--- src/rtl/dca_lsu.sv ---
// Shared definitions for the matrix LSU write path: FSM states, AXI page
// constants and the transaction-info field layout.
package dca_lsu;

  localparam int AXI_4K_BYTES = 4096;
  localparam int BW_PAGE_OFS  = 12;
  localparam int BW_ALEN      = 8;
  localparam int BW_BURST     = 9;

  // Transaction-info word, MSB first: {is_dummy, is_last, alen[BW_ALEN-1:0], bitaddr[BW_ADDR+2:0]}
  typedef enum logic {
    ST_IDLE = 1'b0,
    ST_GEN  = 1'b1
  } gen_state_e;

  function automatic int bus_bytes(int bw_axi_data);
    return bw_axi_data / 8;
  endfunction

endpackage

--- src/rtl/dca_burst_len_calc.sv ---
// Beats in the next burst: min(beats left in row, MAX_BURST, beats to 4 KB page end).
module dca_burst_len_calc
  import dca_lsu::*;
#(
  parameter int BW_BEATS  = 20,
  parameter int BUS_BYTES = 4,
  parameter int MAX_BURST = 16
) (
  input  logic [BW_BEATS-1:0]    beats_left,
  input  logic [BW_PAGE_OFS-1:0] page_ofs,
  output logic [BW_BURST-1:0]    beats
);

  localparam int BW_CMP = (BW_BEATS > BW_PAGE_OFS + 1) ? BW_BEATS : BW_PAGE_OFS + 1;

  logic [BW_CMP-1:0] left_w;
  logic [BW_CMP-1:0] to4k_w;
  logic [BW_CMP-1:0] min_w;

  always_comb begin
    left_w = BW_CMP'(beats_left);
    // Start addresses are bus aligned, so the division is exact.
    to4k_w = BW_CMP'((AXI_4K_BYTES - int'(page_ofs)) / BUS_BYTES);
    min_w  = left_w;
    if (BW_CMP'(MAX_BURST) < min_w) min_w = BW_CMP'(MAX_BURST);
    if (to4k_w < min_w) min_w = to4k_w;
    beats = BW_BURST'(min_w);
  end

endmodule

--- src/rtl/dca_matrix_lsu_write_txn_gen.sv ---
// Walks a matrix LSU instruction row by row and emits one AXI INCR burst
// descriptor per transaction. Handshakes: a transfer happens on a rising edge where valid & ready.
module dca_matrix_lsu_write_txn_gen
  import dca_lsu::*;
#(
  parameter int BW_ADDR     = 32,
  parameter int BW_AXI_DATA = 32,
  parameter int ELEM_BYTES  = 4,
  parameter int BW_NUM      = 16,
  parameter int MAX_BURST   = 16
) (
  input  logic                 clk,
  input  logic                 rstnn,
  input  logic                 inst_valid,
  output logic                 inst_ready,
  input  logic                 inst_is_write,
  input  logic [BW_ADDR-1:0]   inst_addr,
  input  logic [BW_ADDR-1:0]   inst_stride,
  input  logic [BW_NUM-1:0]    inst_num_row_m1,
  input  logic [BW_NUM-1:0]    inst_num_col_m1,
  output logic                 txn_valid,
  input  logic                 txn_ready,
  output logic [BW_ADDR+2:0]   txn_bitaddr,
  output logic [BW_ALEN-1:0]   txn_alen,
  output logic                 txn_is_last,
  output logic                 txn_is_dummy,
  output logic                 busy,
  output gen_state_e           dbg_state
);

  localparam int BUS_BYTES = bus_bytes(BW_AXI_DATA);
  localparam int BW_BEATS  = BW_NUM + $clog2(ELEM_BYTES) + 2;

  gen_state_e          state;
  logic [BW_ADDR-1:0]  cur_addr;
  logic [BW_ADDR-1:0]  row_addr;
  logic [BW_ADDR-1:0]  stride_q;
  logic [BW_NUM-1:0]   rows_left;
  logic [BW_BEATS-1:0] beats_left;
  logic [BW_BEATS-1:0] row_beats_q;
  logic                dummy_q;

  logic                inst_hs;
  logic                txn_hs;
  logic [BW_BEATS-1:0] row_beats_in;
  logic [BW_BURST-1:0] cur_beats;

  logic                load;
  logic                done;
  logic [BW_ADDR-1:0]  nxt_cur;
  logic [BW_ADDR-1:0]  nxt_row;
  logic [BW_NUM-1:0]   nxt_rows;
  logic [BW_BEATS-1:0] nxt_beats_left;
  logic                nxt_dummy;
  logic                nxt_last;
  logic [BW_BURST-1:0] nxt_beats;

  assign inst_ready = (state == ST_IDLE);
  assign busy       = (state == ST_GEN);
  assign dbg_state  = state;
  assign inst_hs    = inst_valid & inst_ready;
  assign txn_hs     = txn_valid & txn_ready;

  assign row_beats_in = ((BW_BEATS'(inst_num_col_m1) + BW_BEATS'(1)) * BW_BEATS'(ELEM_BYTES)
                         + BW_BEATS'(BUS_BYTES - 1)) / BW_BEATS'(BUS_BYTES);
  // The burst in flight is recovered from the registered ALEN.
  assign cur_beats = BW_BURST'(txn_alen) + BW_BURST'(1);

  // Next walker position; the burst descriptor is computed from it so the
  // outputs can be registered without an extra cycle of latency.
  always_comb begin
    load           = 1'b0;
    done           = 1'b0;
    nxt_cur        = cur_addr;
    nxt_row        = row_addr;
    nxt_rows       = rows_left;
    nxt_beats_left = beats_left;
    nxt_dummy      = dummy_q;
    if (state == ST_IDLE) begin
      if (inst_hs) begin
        load           = 1'b1;
        nxt_cur        = inst_addr;
        nxt_row        = inst_addr;
        nxt_rows       = inst_num_row_m1;
        nxt_beats_left = row_beats_in;
        nxt_dummy      = ~inst_is_write;
      end
    end else if (txn_hs) begin
      if (txn_is_last) begin
        done = 1'b1;
      end else if (BW_BEATS'(cur_beats) < beats_left) begin
        load           = 1'b1;
        nxt_cur        = cur_addr + BW_ADDR'(cur_beats) * BW_ADDR'(BUS_BYTES);
        nxt_beats_left = beats_left - BW_BEATS'(cur_beats);
      end else begin
        load           = 1'b1;
        nxt_row        = row_addr + stride_q;
        nxt_cur        = row_addr + stride_q;
        nxt_beats_left = row_beats_q;
        nxt_rows       = rows_left - BW_NUM'(1);
      end
    end
  end

  dca_burst_len_calc #(
    .BW_BEATS  (BW_BEATS),
    .BUS_BYTES (BUS_BYTES),
    .MAX_BURST (MAX_BURST)
  ) u_burst_len (
    .beats_left (nxt_beats_left),
    .page_ofs   (nxt_cur[BW_PAGE_OFS-1:0]),
    .beats      (nxt_beats)
  );

  assign nxt_last = (BW_BEATS'(nxt_beats) == nxt_beats_left) && (nxt_rows == '0);

  always_ff @(posedge clk or negedge rstnn) begin
    if (!rstnn) begin
      state        <= ST_IDLE;
      cur_addr     <= '0;
      row_addr     <= '0;
      stride_q     <= '0;
      rows_left    <= '0;
      beats_left   <= '0;
      row_beats_q  <= '0;
      dummy_q      <= 1'b0;
      txn_valid    <= 1'b0;
      txn_bitaddr  <= '0;
      txn_alen     <= '0;
      txn_is_last  <= 1'b0;
      txn_is_dummy <= 1'b0;
    end else begin
      if (inst_hs) begin
        stride_q    <= inst_stride;
        row_beats_q <= row_beats_in;
        dummy_q     <= ~inst_is_write;
      end
      if (load) begin
        state        <= ST_GEN;
        cur_addr     <= nxt_cur;
        row_addr     <= nxt_row;
        rows_left    <= nxt_rows;
        beats_left   <= nxt_beats_left;
        txn_valid    <= 1'b1;
        txn_bitaddr  <= {nxt_cur, 3'b000};
        txn_alen     <= nxt_dummy ? '0 : BW_ALEN'(nxt_beats - BW_BURST'(1));
        txn_is_last  <= nxt_dummy | nxt_last;
        txn_is_dummy <= nxt_dummy;
      end else if (done) begin
        state        <= ST_IDLE;
        txn_valid    <= 1'b0;
        txn_bitaddr  <= '0;
        txn_alen     <= '0;
        txn_is_last  <= 1'b0;
        txn_is_dummy <= 1'b0;
      end
    end
  end

endmodule
--- config.mk ---
export PLATFORM = ihp-sg13g2
export DESIGN_NAME = dca_matrix_lsu_write_txn_gen
export DESIGN_NICKNAME = d
export VERILOG_FILES = /design/src/rtl/dca_lsu.sv /design/src/rtl/dca_burst_len_calc.sv /design/src/rtl/dca_matrix_lsu_write_txn_gen.sv
export SDC_FILE = /design/constraint.sdc
export NUM_CORES = 1
export LEC_CHECK = 0
export BUFFER_PORTS_ARGS = -buffer_cell sg13g2_buf_2
export CELL_PAD_IN_SITES_DETAIL_PLACEMENT = 0
export CELL_PAD_IN_SITES_GLOBAL_PLACEMENT = 1
export CORE_MARGIN = 20
export CORE_UTILIZATION = 45
export CTS_CLUSTER_DIAMETER = 200
export DETAILED_ROUTE_END_ITERATION = 10
export GPL_ROUTABILITY_DRIVEN = 0
export PLACE_DENSITY_LB_ADDON = 0.3
export SLEW_MARGIN = 5
export SYNTH_ARGS = -nofsm -noshare
export SYNTH_HDL_FRONTEND = slang
export SYNTH_SLANG_ARGS = --single-unit
--- constraint.sdc ---
create_clock -name clk -period 3.96 [get_ports clk]
set_input_delay 0.396 -clock clk [delete_from_list [all_inputs] [get_ports clk]]
set_output_delay 0.396 -clock clk [all_outputs]
set_load 0.02 [all_outputs]
==> results of run 1 <==
-- cells in the mapped netlist (6+ instances only) --
library cell | count | area share (%)
and2_1 | 48 | 1.7
buf_1 | 198 | 5.6
a221oi_1 | 51 | 2.9
xnor2_1 | 80 | 4.5
o21ai_1 | 176 | 6.2
or2_1 | 24 | 0.85
a22oi_1 | 54 | 2.3
xor2_1 | 41 | 2.3
nand2b_1 | 27 | 0.95
nor4_1 | 16 | 0.68
nand3_1 | 62 | 2.2
buf_4 | 15 | 0.85
and4_1 | 9 | 0.51
and3_1 | 8 | 0.40
nor3_1 | 41 | 1.4
buf_2 | 24 | 0.85
nand3b_1 | 18 | 0.89
a21oi_1 | 142 | 5.0
nor2_1 | 121 | 3.4
nand2_1 | 188 | 5.3
or4_1 | 16 | 0.90
nand4_1 | 22 | 0.93
buf_8 | 7 | 0.64
a21o_1 | 71 | 3.5
mux2_1 | 67 | 4.7
a21oi_2 | 6 | 0.34
inv_1 | 94 | 2.0
dfrbpq_1 | 190 | 36
or3_1 | 10 | 0.49
nor2b_1 | 17 | 0.60
-- where the power goes --
part / total, W / switching, W / internal [W]
clock: 0.00185 / 0.000644 / 0.00120
combinational: 0.00448 / 0.00266 / 0.00182
sequential: 0.00446 / 0.000666 / 0.00380
-- state kept, by name, indices dropped and copies added, names as in the netlist --
| name | cells |
|---|---|
| row_beats_q | 17 |
| cur_addr | 32 |
| row_addr | 32 |
| beats_left | 20 |
| stride_q | 32 |
| txn_is_last | 1 |
| txn_alen | 5 |
| rows_left | 16 |
| txn_is_dummy | 1 |
| txn_bitaddr | 32 |
| dummy_q | 1 |
| busy | 1 |
-- layout make-up --
class / instances / area (um^2)
fillers: 3370 / 28300
multi-input cells: 1323 / 13800
flip-flops and latches: 190 / 9310
repair buffers: 305 / 2480
clock buffers: 49 / 1500
inverters: 94 / 512
tie cells: 3 / 21.8
clock inverters: 2 / 10.9
-- critical path, delay by kind of cell (launching register included) --
family                    cells  cell delay, ns
xor gates and xnor gates      1            0.31
buffers and inverters         2            0.38
AOI/OAI and AO/OA             4            0.45
DFF                           1            0.25
and+or+nand+nor              10            2.08
-- cells by family (layout without fill, tap and decap cells) --
family / Yosys count / count (layout) / synth area share, %
mux: 67 / 67 / 4.73
simple gates: 635 / 635 / 21.7
other cells: 1 / 3 / 0.0282
xor+xnor: 121 / 121 / 6.83
compound gates: 500 / 500 / 20.2
buf+inv: 340 / 450 / 10.3
flops: 190 / 190 / 36.2
-- through the flow --
stage	instances	total power, W	hold WS [ns]	utilization, %	cell area (um^2)
detailed placement	1913	0.00891	0.279	46.6	26100
finish	1966	0.0108	0.176	49.3	27600
global route	1966	0.0114	0.132	49.3	27600
global placement	1913	0.00886	0.281	46.6	26100
floorplan	1856	0.00774	0.261	-	25700
CTS	1964	0.0108	0.139	49.3	27600
-- per-layer routing --
| metal | part of all wire, % | wire length, um | vias to the layer above |
|---|---|---|---|
| Metal5 | 0.0031 | 2 | - |
| Metal4 | 5.3 | 3380 | 2 |
| Metal3 | 43 | 27600 | 426 |
| Metal2 | 52 | 33300 | 6376 |
| Metal1 | - | - | 6683 |
-- worst paths after layout --
kind                            startpoint               to
setup / recovery               txn_alen[0]      txn_is_last
max in group asynchronous            rstnn   row_beats_q[2]
min in group asynchronous            rstnn     stride_q[21]
hold reg to reg            row_beats_q[16]  row_beats_q[16]
hold / removal             inst_stride[24]     stride_q[24]
setup reg to reg               txn_alen[0]      txn_is_last
-- repair_timing --
| item | CTS | global route |
|---|---|---|
| resized for setup | 0 | 1 |
| setup buffers | 0 | 2 |
| endpoints found under the setup margin | 0 | 5 |
==> impl_metrics.env, run 1 <==
export IMPL_worstPathMaxFanout=8
export IMPL_io_pins=150
export IMPL_numCtsBuffers=49
export IMPL_grt_overflow=0
export IMPL_fin_crit_ns=3.60
export IMPL_finalCritPeriodShare_pct=91.0
export IMPL_drv_fanout=1
export IMPL_startpoint_type="flip-flop"
export IMPL_metal4_usage_pct=0.587
export IMPL_core_area_um2=55900
export IMPL_vias=13487
export IMPL_p_leak_nw=1900
export IMPL_synth_seq_cells=190
export IMPL_clk_latency_ns=0.40
export IMPL_violations="fanout limit"
export IMPL_dp_hpwl_um=51700
export IMPL_clkSinkCount=190
export IMPL_synth_cells=1854
export IMPL_grt_usage_pct=10.7
export IMPL_cts_tree="done"
export IMPL_core_rowCount=62
export IMPL_max_cap_violations=0
export IMPL_clock_skew_final_ns=0.0197
export IMPL_max_freq_mhz=278
export IMPL_grt_pass1_vias=13240
export IMPL_grt_max_degree=17
export IMPL_layout_cells_most_common="dfrbpq_1"
export IMPL_yosysWarnings=1
export IMPL_setup_viol=0
export IMPL_synth_avg_cell_area_um2=13.9
export IMPL_status="finished with violations"
export IMPL_htree_levels=5
export IMPL_die_area_um2=77800
export IMPL_hold_violations=0
export IMPL_crit_arrival_ns=3.86
export IMPL_drv_slew=0
export IMPL_worstPathCellList="nand3_1, xnor2_1, nand2b_1, o21ai_1, nand3_1, nand3_1, nand2_1, buf_1, buf_1, nor3_1, o21ai_1, and3_1, or4_1, nand3_1, nand4_1, a21o_1, a22oi_1"
export IMPL_ff2ff_setup_slack_ns=0.36
export IMPL_gr_usage_metal3_pct=16.5
export IMPL_antenna_left=0
export IMPL_wire_per_inst_um=32.7
export IMPL_cp_slowest_cell="nand3_1"
export IMPL_metal2_usage_pct=27.0
export IMPL_post_route_drc_count=0
export IMPL_nWellTaps=0
export IMPL_hold_buffers=0
export IMPL_power_density_nw_per_um2=391
export IMPL_ir_worst_vdd_v=0.0226
export IMPL_root_buffer="buf_8"
export IMPL_port_buffers=146
export IMPL_grt_pass1_wl_um=96100
export IMPL_reg2regPathDepth=17
export IMPL_cp_data_required_time_ns=4.22
export IMPL_drt_iter0_markers=808
export IMPL_final_setup_worst_slack_ns=0.358
export IMPL_crit_path_end_kind="flip-flop"
export IMPL_holdCritPathClass="in2reg"
export IMPL_ys_seq_area_share_pct=36.2
export IMPL_antenna_found_initial=0
export IMPL_ys_flop_type="dfrbpq_1"
export IMPL_max_stage_delay_ns=0.33
export IMPL_start_util_pct=46.0
export IMPL_via_per_inst=6.86
export IMPL_slew_limit_headroom_pct=74.4
export IMPL_dieWidth_um=279
export IMPL_hold_depth=3
export IMPL_wirelength_um=64300
export IMPL_layout_drive_gt1_share_pct=10.8
export IMPL_cp_common_cell="nand3_1"
export IMPL_chipHeight_um=279
export IMPL_clk_path_buf_depth=3
export IMPL_diodes=0
export IMPL_top_usage_layer="Metal2"
export IMPL_rsz0062_at_grt="false"
export IMPL_firstDrtPassIters=4
export IMPL_tightestPinTransition_ns=0.642
export IMPL_ys_types=37
export IMPL_tns_ns=0
export IMPL_mostFrequentLayoutCells="dfrbpq_1, nand2_1, o21ai_1"
export IMPL_post_place_ws_ns=0.219
export IMPL_synthesis_area_um2=25700
export IMPL_area_delta_synth_final_pct=7.34
export IMPL_crit_type="reg2reg"
export IMPL_path_clk_slew_ns=0.03
export IMPL_nets=2067
Power figures use the tool's default switching activity.
==> inputs of run 2 (changes only) <==
clock period = 3.5 ns   (was 3.96 ns; I/O delays follow)
==> run 2 against run 1 <==
Compared with the run above: the run still ends with fanout limit unresolved; global-route usage down 0.075 points; final cell count up 1.8%; maximum frequency up 9.8%; clock skew down 0.013 ns; total power up 13%; utilization up 0.52 points; critical path depth up 1; non-clock buffer count up 35; via count up 0.99%; routed wire length down 0.40%; critical path type unchanged; largest power group unchanged.
==> impl_metrics.env, run 2 (synthesized netlist as in run 1, its figures left out) <==
export IMPL_via_per_inst=6.81
export IMPL_antenna_found_initial=0
export IMPL_crit_path_end_kind="flip-flop"
export IMPL_totalPowerFinal_w=0.0122
export IMPL_violations="fanout limit"
export IMPL_chipHeight_um=279
export IMPL_dieWidth_um=279
export IMPL_htree_levels=5
export IMPL_grt_overflow=0
export IMPL_drt_iter0_markers=779
export IMPL_layout_cells_most_common="dfrbpq_1"
export IMPL_timing_critical_path_from="txn_alen[1]"
export IMPL_slew_limit_headroom_pct=82.5
export IMPL_cts_tree="done"
export IMPL_grt_usage_pct=10.7
export IMPL_layout_drive_gt1_share_pct=10.9
export IMPL_start_util_pct=46.0
export IMPL_tns_ns=0
export IMPL_vias=13621
export IMPL_wire_per_inst_um=32.0
export IMPL_setup_viol=0
export IMPL_dp_hpwl_um=51900
export IMPL_nets=2102
export IMPL_seq_area_um2=9310
export IMPL_area_delta_synth_final_pct=8.47
export IMPL_wirelength_um=64100
export IMPL_cp_data_required_time_ns=3.75
export IMPL_fin_crit_ns=3.28
export IMPL_holdCritPathClass="in2reg"
export IMPL_rsz0062_at_grt="false"
export IMPL_r2r_start="txn_alen[1]"
export IMPL_wl_metal2_um=33600
export IMPL_holdCritStartpoint="inst_stride[21]"
export IMPL_firstDrtPassIters=5
export IMPL_post_route_drc_count=0
export IMPL_n_fill_cell=3351
export IMPL_multi_input_area_um2=13700
export IMPL_cp_slowest_cell="or4_1"
export IMPL_crit_arrival_ns=3.52
export IMPL_core_area_um2=55900
export IMPL_drv_fanout=1
export IMPL_worstPathCellList="buf_1, buf_1, nor2b_1, nor3_1, a22oi_1, o21ai_1, buf_1, nand3_1, a21oi_1, o21ai_1, a221oi_1, a22oi_1, or4_1, or4_1, or4_1, and2_1, mux2_1, o21ai_1"
export IMPL_numCtsBuffers=49
export IMPL_tightestPinTransition_ns=0.439
export IMPL_finalCritPeriodShare_pct=93.7
export IMPL_antenna_left=0
export IMPL_hold_buffers=0
export IMPL_crit_type="reg2reg"
export IMPL_status="finished with violations"
export IMPL_core_rowCount=62
export IMPL_route_metal4_wl_um=3310
export IMPL_max_cap_violations=0
export IMPL_max_freq_mhz=305
export IMPL_clk_path_buf_depth=3
export IMPL_die_area_um2=77800
export IMPL_p_leak_nw=1890
export IMPL_grt_max_degree=17
export IMPL_grt_pass1_vias=13238
export IMPL_mostFrequentLayoutCells="dfrbpq_1, nand2_1, buf_1"
export IMPL_diodes=0
export IMPL_drv_slew=0
export IMPL_port_buffers=146
export IMPL_path_clk_slew_ns=0.03
export IMPL_clk_latency_ns=0.38
export IMPL_startpoint_type="flip-flop"
export IMPL_clock_skew_final_ns=0.00704
export IMPL_io_pins=150
export IMPL_worstPathMaxFanout=8
export IMPL_nWellTaps=0
export IMPL_max_stage_delay_ns=0.28
export IMPL_grt_pass1_wl_um=96000
export IMPL_root_buffer="buf_8"
export IMPL_dr_wl_metal3_um=27100
export IMPL_clkSinkCount=190
export IMPL_ff2ff_setup_slack_ns=0.22
export IMPL_ir_worst_vdd_v=0.0113
export IMPL_hold_violations=0
export IMPL_power_density_nw_per_um2=439
-- run 2: cell types whose count changed in the layout (fill, tap and decap cells not counted) --
cell,previous run,this run
nor2_2,3,2
buf_2,148,153
buf_4,0,2
buf_8,33,34
nor2_1,120,121
buf_1,157,184
-- run 2: worst max-delay path, delay by kind of cell (launching register included) --
kind / cells / cell delay (ns)
buf+inv: 3 / 0.48
simple gates: 7 / 1.40
flops: 1 / 0.22
mux: 1 / 0.15
compound gates: 7 / 0.90
-- run 2: per-stage QoR --
step / cell area (um^2) / setup WS [ns] / utilization (%) / std cells / hold WS [ns]
2_1_floorplan: 25700 / 0.499 / - / 1856 / 0.261
3_3_place_gp: 26300 / 0.217 / 47.0 / 1940 / 0.277
3_5_place_dp: 26300 / 0.142 / 47.0 / 1940 / 0.282
4_1_cts: 27800 / 0.118 / 49.7 / 1991 / 0.108
5_1_grt: 27900 / 0.00257 / 49.9 / 2001 / 0.107
6_report: 27900 / 0.221 / 49.9 / 2001 / 0.137
-- run 2: cell type report --
type / instances / area share [%]
multi-input cells: 1323 / 49.3
clock buffers: 49 / 5.40
clock inverters: 2 / 0.0390
inverters: 94 / 1.84
flip-flops and latches: 190 / 33.4
tie cells: 3 / 0.0781
repair buffers: 340 / 9.96
-- run 2: routing by layer --
layer | up-vias | share of wire, % | track usage [%]
Metal1 | 6760 | - | -
Metal2 | 6390 | 53 | 27.0
Metal3 | 467 | 42 | 16.3
Metal4 | 4 | 5.2 | 0.476
Metal5 | - | 0.10 | 0
-- run 2: power by group --
part	switching, W	total [W]	internal, W
logic	0.00299	0.00512	0.00212
clock network	0.000721	0.00208	0.00136
registers	0.000742	0.00504	0.00430
total	0.00446	0.0122	0.00778
-- run 2: timing repair --
action                     in CTS  in global routing
resized for setup               0                  0
setup endpoints to repair       0                 14
setup buffers                   0                 10
-- run 2: final timing paths --
path | cells past startpoint | end
worst max-delay path | 18 | txn_alen[1]
worst min-delay path | 3 | stride_q[21]
worst max register to register | 18 | txn_alen[1]
worst min register to register | 2 | row_beats_q[15]
max in group asynchronous | 5 | row_addr[5]
min in group asynchronous | 1 | stride_q[20]
